File: src/rtl/adder_arbiter.sv
// rtl/adder_arbiter.sv - round-robin arbiter sharing one external adder between NREQ requesters
// Accepts one operand pair at a time, registers the sum with carry/overflow flags and returns it tagged with the requester id.
module adder_arbiter #(
  parameter int NREQ  = 4,
  parameter int WIDTH = 32,
  localparam int IDW  = (NREQ > 1) ? $clog2(NREQ) : 1
) (
  input  logic                    wb_clk_i,
  input  logic                    wb_rst_ni,
  input  logic [NREQ-1:0]         req_valid,
  output logic [NREQ-1:0]         req_ready,
  input  logic [NREQ*WIDTH-1:0]   req_a,
  input  logic [NREQ*WIDTH-1:0]   req_b,
  output logic [WIDTH-1:0]        add_a,
  output logic [WIDTH-1:0]        add_b,
  input  logic [WIDTH-1:0]        add_sum,
  output logic                    rsp_valid,
  input  logic                    rsp_ready,
  output logic [WIDTH-1:0]        rsp_data,
  output logic [IDW-1:0]          rsp_id,
  output logic                    rsp_carry,
  output logic                    rsp_ovf,
  output logic                    busy,
  output logic [15:0]             op_count
);

  typedef enum logic [1:0] {
    IDLE = 2'd0,
    CALC = 2'd1,
    RESP = 2'd2
  } state_t;

  localparam logic [IDW:0] NREQ_C = (IDW+1)'(NREQ);

  state_t         state;
  state_t         state_next;
  logic [IDW-1:0] last_grant;
  logic [IDW-1:0] cur_id;
  logic [IDW-1:0] grant_idx;
  logic           grant_any;
  logic [IDW:0]   cand;
  logic           accept;

  // Scan from farthest to nearest so the candidate closest to last_grant+1 is the one left standing.
  always_comb begin
    grant_any = 1'b0;
    grant_idx = '0;
    cand      = '0;
    for (int k = NREQ; k >= 1; k--) begin
      cand = {1'b0, last_grant} + (IDW+1)'(k);
      if (cand >= NREQ_C) begin
        cand = cand - NREQ_C;
      end
      if (req_valid[cand[IDW-1:0]]) begin
        grant_any = 1'b1;
        grant_idx = cand[IDW-1:0];
      end
    end
  end

  always_ff @(posedge wb_clk_i or negedge wb_rst_ni) begin
    if (!wb_rst_ni) begin
      state <= IDLE;
    end else begin
      state <= state_next;
    end
  end

  // req_ready is gated by reset so it reads zero while reset is held, even with requesters valid.
  always_comb begin
    state_next = state;
    req_ready  = '0;
    rsp_valid  = 1'b0;
    accept     = 1'b0;
    unique case (state)
      IDLE: begin
        if (grant_any && wb_rst_ni) begin
          req_ready[grant_idx] = 1'b1;
          accept               = 1'b1;
          state_next           = CALC;
        end
      end
      CALC: begin
        state_next = RESP;
      end
      RESP: begin
        rsp_valid = 1'b1;
        if (rsp_ready) begin
          state_next = IDLE;
        end
      end
      default: begin
        state_next = IDLE;
      end
    endcase
  end

  always_ff @(posedge wb_clk_i or negedge wb_rst_ni) begin
    if (!wb_rst_ni) begin
      add_a      <= '0;
      add_b      <= '0;
      cur_id     <= '0;
      last_grant <= IDW'(NREQ - 1);
      rsp_data   <= '0;
      rsp_id     <= '0;
      rsp_carry  <= 1'b0;
      rsp_ovf    <= 1'b0;
      busy       <= 1'b0;
      op_count   <= 16'd0;
    end else begin
      busy <= (state_next != IDLE);
      if (accept) begin
        add_a      <= req_a[grant_idx*WIDTH +: WIDTH];
        add_b      <= req_b[grant_idx*WIDTH +: WIDTH];
        cur_id     <= grant_idx;
        last_grant <= grant_idx;
      end
      if (state == CALC) begin
        rsp_data  <= add_sum;
        rsp_id    <= cur_id;
        rsp_carry <= (add_sum < add_a);
        rsp_ovf   <= (add_a[WIDTH-1] == add_b[WIDTH-1]) && (add_sum[WIDTH-1] != add_a[WIDTH-1]);
      end
      if (state == RESP && rsp_ready) begin
        op_count <= op_count + 16'd1;
      end
    end
  end

endmodule

File: config.mk
export PLATFORM = asap7
export DESIGN_NAME = adder_arbiter
export DESIGN_NICKNAME = d
export VERILOG_FILES = /design/src/rtl/adder_arbiter.sv
export SDC_FILE = /design/constraint.sdc
export NUM_CORES = 1
export LEC_CHECK = 0
export ABC_AREA = 1
export CAP_MARGIN = 20
export CORE_ASPECT_RATIO = 0.7
export CORE_MARGIN = 1
export CORE_UTILIZATION = 46
export CORNER = TC
export CTS_BUF_LIST = BUFx16f_ASAP7_75t_R
export DETAILED_ROUTE_END_ITERATION = 16
export DONT_BUFFER_PORTS = 1
export SETUP_SLACK_MARGIN = 50.0
export SKIP_CTS_REPAIR_TIMING = 1
export SYNTH_ARGS = -nofsm -noshare
export SYNTH_HDL_FRONTEND = slang
export SYNTH_SLANG_ARGS = --single-unit
File: constraint.sdc
# times in ps, capacitances in fF
create_clock -name wb_clk_i -period 510 [get_ports wb_clk_i]
set_input_delay 102 -clock wb_clk_i [delete_from_list [all_inputs] [get_ports wb_clk_i]]
set_output_delay 102 -clock wb_clk_i [all_outputs]
set_load 2 [all_outputs]
==> metrics.yaml, run 1 <==
netlist.top_cell.by_area: "DFFASRHQNx1"
synth_commonest_cells: "334 x INVx1, 271 x AOI21x1, 123 x DFFASRHQNx1"
dp.cells: 1506
ant_nets: 0
ys_async_sr_fraction: 1.000
cts_tree: "done"
clk_latency_ps: 61
critPathKind: "flop to output port"
area_growth_pct: 7.961
synth_adder_area_share: 0.002553
seqCellArea_um2: 46.63
dr.pass1.iters: 3
route.detailed.drc: 0
yosysWarnings: 1
worstMarginPinSlew_ps: 206.6
worst_path_max_delay_cell: "DFFASRHQNx1"
portBuffers: 0
start_kind: "flop"
synth_most_common_cell: "INVx1"
slew_violations: 0
track_usage: 0.1169
r2r_end: "add_a[22]$_DFFE_PN0P_"
fp.dieArea_um2: 413.6
die_w_um: 23.88
start_util: 0.4675
syn_area_per_cell_um2: 0.1157
instances_no_fill: 1555
cp_cell_sequence: "BUFx6f -> INVx3 -> NAND2x1 -> AND2x2 -> NAND2x1 -> OR5x1 -> NAND2x2 -> NOR2x1 -> AND2x2"
yosysTopAreaCellShare: 0.3024
m4_length_um: 532
via_count: 11582
arrival_ps: 348
synthCells: 1333
cp_slowest_stage_delay_ps: 57
grt.overflow.total: 0
outcome: "finished clean"
max_freq_ghz: 2.221
dr_wl_m3_um: 1655
path_delay_family: "simple AND/OR/NAND/NOR gates"
die_y_um: 17.32
drt_iter0_drc: 193
diodes: 0
clk_pin_slew_worst_paths_ps: 12
synthSimpleGateAreaFrac: 0.1737
hpwl_um: 3100
synthTopCellsByArea: "DFFASRHQNx1 30%, AOI21x1 20%, INVx1 9.5%, OAI21x1 6.1%, AND2x2 4.9%"
drt-total-wl_um: 4047
worstPathRequired_ps: 408
core_um2: 329.9
cts.sinks: 123
r2r_start: "last_grant[0]$_DFFE_PN1P_"
path_depth: 9
drive_above_1_share: 0.2030
path_buf_inv: 2
fin_crit_sh: 0.8830
m2_length_um: 1450
critPathCapture: "req_ready[1]"
end_kind: "output port"
numCtsBuffers: 17
fillCellCount: 1873
cts_buffer_depth: 2
post-route-min-period_ps: 450.3
grt_max_degree: 125
hold_viol_final: 0
syn-cell-area_um2: 154.2
first_global_vias: 10845
ioPinCount: 417
reg2reg_depth: 12
num-nets-final: 1725
rsz0062_at_grt: "yes"
synth_flop_cell: "DFFASRHQNx1"
startpoint: "last_grant[0]$_DFFE_PN1P_"
synth_compound_area_frac: 0.3580
drv_cap: 0
gp_congestion: 0.5656
seq_area_frac_synth: 0.3024
clock_skew_ps: 7.207
report.final.setup_viol: 0
synth_comb_area_leader: "compound AO/OA/AOI/OAI gates"
synth_xor_area_frac: 0.02194
hold_path_class: "input port to asynchronous set/reset pin"
grt_pass1_wl_um: 6053
slew_headroom: 0.3542
r2r_setup_slack_ps: 72
ys_ff_latch: 123
wire_per_inst_um: 2.603
synthDistinctLibCells: 36
root_buffer: "BUFx16f"
path_max_fanout: 9
htreeDepth: 4
multi_input_area_um2: 85.83
viasPerCell: 7.448
placementRows: 56
==> layout by cell type (no fill, tap or decap), drive strengths merged, types with 11 or more instances in the layout <==
cell	Yosys	routed
OAI21	81	81
OA21	71	71
INV	335	350
AO21	53	53
AND3	11	11
AND2	86	86
NOR2	67	67
BUF	79	52
NAND2	94	94
AOI21	271	271
TIEHI	1	123
DFFASRHQN	123	123
XOR2	13	13
==> worst min-delay path by stage <==
stage                             from                      end  slack (ps)  cells after the start
2_1_floorplan  op_count[2]$_DFFE_PN0P_  op_count[2]$_DFFE_PN0P_          56                      1
3_3_place_gp   op_count[2]$_DFFE_PN0P_  op_count[2]$_DFFE_PN0P_          58                      1
3_5_place_dp   op_count[2]$_DFFE_PN0P_  op_count[2]$_DFFE_PN0P_          59                      1
4_1_cts                      wb_rst_ni    add_b[13]$_DFFE_PN0P_          14                      0
5_1_grt                      wb_rst_ni    add_b[13]$_DFFE_PN0P_          15                      0
6_report                     wb_rst_ni    add_b[13]$_DFFE_PN0P_          17                      0
==> kinds of logic (layout without fill, tap and decap cells) <==
family,after synthesis,in the layout
AO/OA/AOI/OAI,492,492
XOR/XNOR,21,21
adder cells (fa/ha/maj),3,3
buffers and inverters,414,402
flip-flops,123,123
other,1,123
AND/OR/NAND/NOR,279,279
==> layer usage <==
layer | vias to the layer above | GRT usage
M1 | 4212 | -
M2 | 6147 | 0.2699
M3 | 862 | 0.1943
M4 | 349 | 0.05575
M5 | 6 | 0.06617
M6 | 6 | 0
M7 | - | 0
==> stage by stage <==
stage / hold slack (ps) / util / TNS, ps / setup slack (ps) / cell area (um^2)
2_1_floorplan: 56.08 / - / 0 / 109.4 / 159.5
3_3_place_gp: 57.83 / 0.4801 / 0 / 64.99 / 158.4
3_5_place_dp: 59.36 / 0.4801 / 0 / 58.18 / 158.4
4_1_cts: 13.77 / 0.4998 / -22.99 / -10.64 / 164.9
5_1_grt: 15.31 / 0.5047 / 0 / 45.97 / 166.5
6_report: 17.38 / 0.5047 / 0 / 59.68 / 166.5
==> registers in the layout, indices dropped and copies added, names as in the netlist <==
name and flops:
rsp_ovf 1, add_b 32, rsp_id 2, add_a 32, state 2, rsp_carry 1, busy 1, op_count 16
last_grant 2, cur_id 2, rsp_data 32
==> layout make-up <==
class,count,share of cell area
sequential,123,0.2801
inverter,335,0.08819
multi-input combinational,795,0.5156
clock inverter,15,0.006393
tie,123,0.03232
clock buffer,17,0.03276
timing repair buffer,35,0.02505
tap,112,0.01962
Power of run 1 is left out: the tool's default activity adds up to more than one toggle a clock period on the data nets, which glitch-free logic cannot reach.
==> run 2: changes to the inputs <==
==> constraint.sdc (replaced) <==
# times in ps, capacitances in fF
create_clock -name wb_clk_i -period 510 [get_ports wb_clk_i]
set_input_delay 51 -clock wb_clk_i [delete_from_list [all_inputs] [get_ports wb_clk_i]]
set_output_delay 51 -clock wb_clk_i [all_outputs]
set_load 2 [all_outputs]
==> run 2 against run 1 <==
  * Non-clock buffer count is 27 higher
  * Worst hold slack worse by 16 ps
  * Clock-buffer cell count stayed put
  * Final cell count is 1.7% higher
  * Register-to-register slack better by 19 ps
  * First-iteration DRC count is 4.7% lower
  * Utilization is 0.72 points higher
  * Sequential cell count stayed put
  * Fmax is 1.4% higher
  * Die area stayed put
  * Design area is 1.4% higher
==> metrics.yaml, run 2 (synthesis results as in run 1) <==
m2_length_um: 1508
die_w_um: 23.88
wire_per_inst_um: 2.599
whs_ps: 1.761
grt_pass1_wl_um: 5984
max_freq_ghz: 2.251
die_y_um: 17.32
outcome: "finished clean"
numCtsBuffers: 17
critPathKind: "flop to output port"
area_growth_pct: 9.512
drt-total-wl_um: 4112
layout_commonest_cell: "INVx1"
placementRows: 56
rsz0062_at_grt: "no"
dp.cells: 1504
fp.dieArea_um2: 413.6
path_delay_family: "simple AND/OR/NAND/NOR gates"
post-route-min-period_ps: 444.2
arrival_ps: 393
end_kind: "output port"
slew_violations: 0
cts_tree: "done"
ant_nets: 0
tns_ps: 0
path_max_fanout: 43
worst_path_max_delay_cell: "DFFASRHQNx1"
first_global_vias: 10658
final_cell_mix: "334 x INVx1, 271 x AOI21x1, 123 x DFFASRHQNx1, 123 x TIEHIx1, 85 x AND2x2"
route.detailed.drc: 0
reg.largest.list: "add_a: 32 flops, add_b: 32 flops, rsp_data: 32 flops"
drv_cap: 0
clock_skew_ps: 6.845
start_kind: "flop"
cp_slowest_stage_delay_ps: 82
clk_pin_slew_worst_paths_ps: 11
via_count: 11467
cts.sinks: 123
dpl_worst_slack_ps: 78.49
fillCellCount: 1846
fin_crit_sh: 0.8710
path_buf_inv: 2
root_buffer: "BUFx16f"
start_util: 0.4675
report.final.setup_viol: 0
portBuffers: 0
drt_iter0_drc: 184
dr_wl_m3_um: 1703
instances_no_fill: 1582
setup_ws_ps: 65.78
grt_max_degree: 125
clk_latency_ps: 61
worstMarginPinSlew_ps: 261.0
hpwl_um: 3125
cp_cell_sequence: "BUFx6f -> XNOR2x2 -> OAI21x1 -> NAND2x1 -> NAND2x1 -> AOI21x1 -> NOR2x1 -> BUFx6f -> AND2x4"
hold_viol_final: 0
hold_path_class: "input port to flop"
core_um2: 329.9
multi_input_area_um2: 85.83
drive_above_1_share: 0.2170
viasPerCell: 7.248
ioPinCount: 417
diodes: 0
slew_headroom: 0.1844
num-nets-final: 1752
worstPathRequired_ps: 459
grt.overflow.total: 0
htreeDepth: 4
seqCellArea_um2: 46.63
track_usage: 0.1166
gp_congestion: 0.5769
m4_length_um: 524
dr.pass1.iters: 4
cts_buffer_depth: 2
-- run 2: final timing paths --
| path | endpoint | slack (ps) | startpoint | depth (start not counted) |
|---|---|---|---|---|
| min reg2reg | op_count[2]$_DFFE_PN0P_ | 58 | op_count[2]$_DFFE_PN0P_ | 1 |
| max | req_ready[3] | 66 | last_grant[0]$_DFFE_PN1P_ | 9 |
| min in group asynchronous | add_b[28]$_DFFE_PN0P_ | 20 | wb_rst_ni | 1 |
| min | op_count[15]$_DFFE_PN0P_ | 2 | rsp_ready | 2 |
| max in group asynchronous | rsp_data[8]$_DFFE_PN0P_ | 329 | wb_rst_ni | 2 |
| max reg2reg | add_b[0]$_DFFE_PN0P_ | 90 | last_grant[0]$_DFFE_PN1P_ | 11 |
-- run 2: layer usage --
layer / GRT usage / vias to the layer above / part of all wire
M1: - / 4265 / -
M2: 0.2676 / 6061 / 0.37
M3: 0.1949 / 801 / 0.41
M4: 0.05867 / 328 / 0.13
M5: 0.06266 / 6 / 0.091
M6: 0 / 6 / 0
M7: 0 / - / 0.00049
-- run 2: final cells by class --
type / count / area share
multi-input cells: 795 / 0.5083
flip-flops and latches: 123 / 0.2761
inverters: 335 / 0.08695
repair buffers: 62 / 0.03661
clock buffers: 17 / 0.03229
tie cells: 123 / 0.03186
well taps: 112 / 0.01934
clock inverters: 15 / 0.008548
-- run 2: worst reg2reg max path, stage delays in order, from the launching register on --
cell         delay (ps)
DFFASRHQNx1          82
BUFx6f               31
XNOR2x2              33
OAI21x1              16
NAND2x1              23
AOI21x1              22
NAND2x1              21
OAI21x1              23
BUFx6f               50
NAND2x2              63
AOI21x1              16
AOI21x1              16
-- run 2: per-stage QoR --
stage	instance area [um^2]	utilization
after floorplan	159.5	-
after global placement	158.2	0.4795
after detailed placement	158.2	0.4795
after CTS	165.1	0.5004
after global routing	168.9	0.5119
final	168.9	0.5119
Power of run 2 is left out for the same reason.
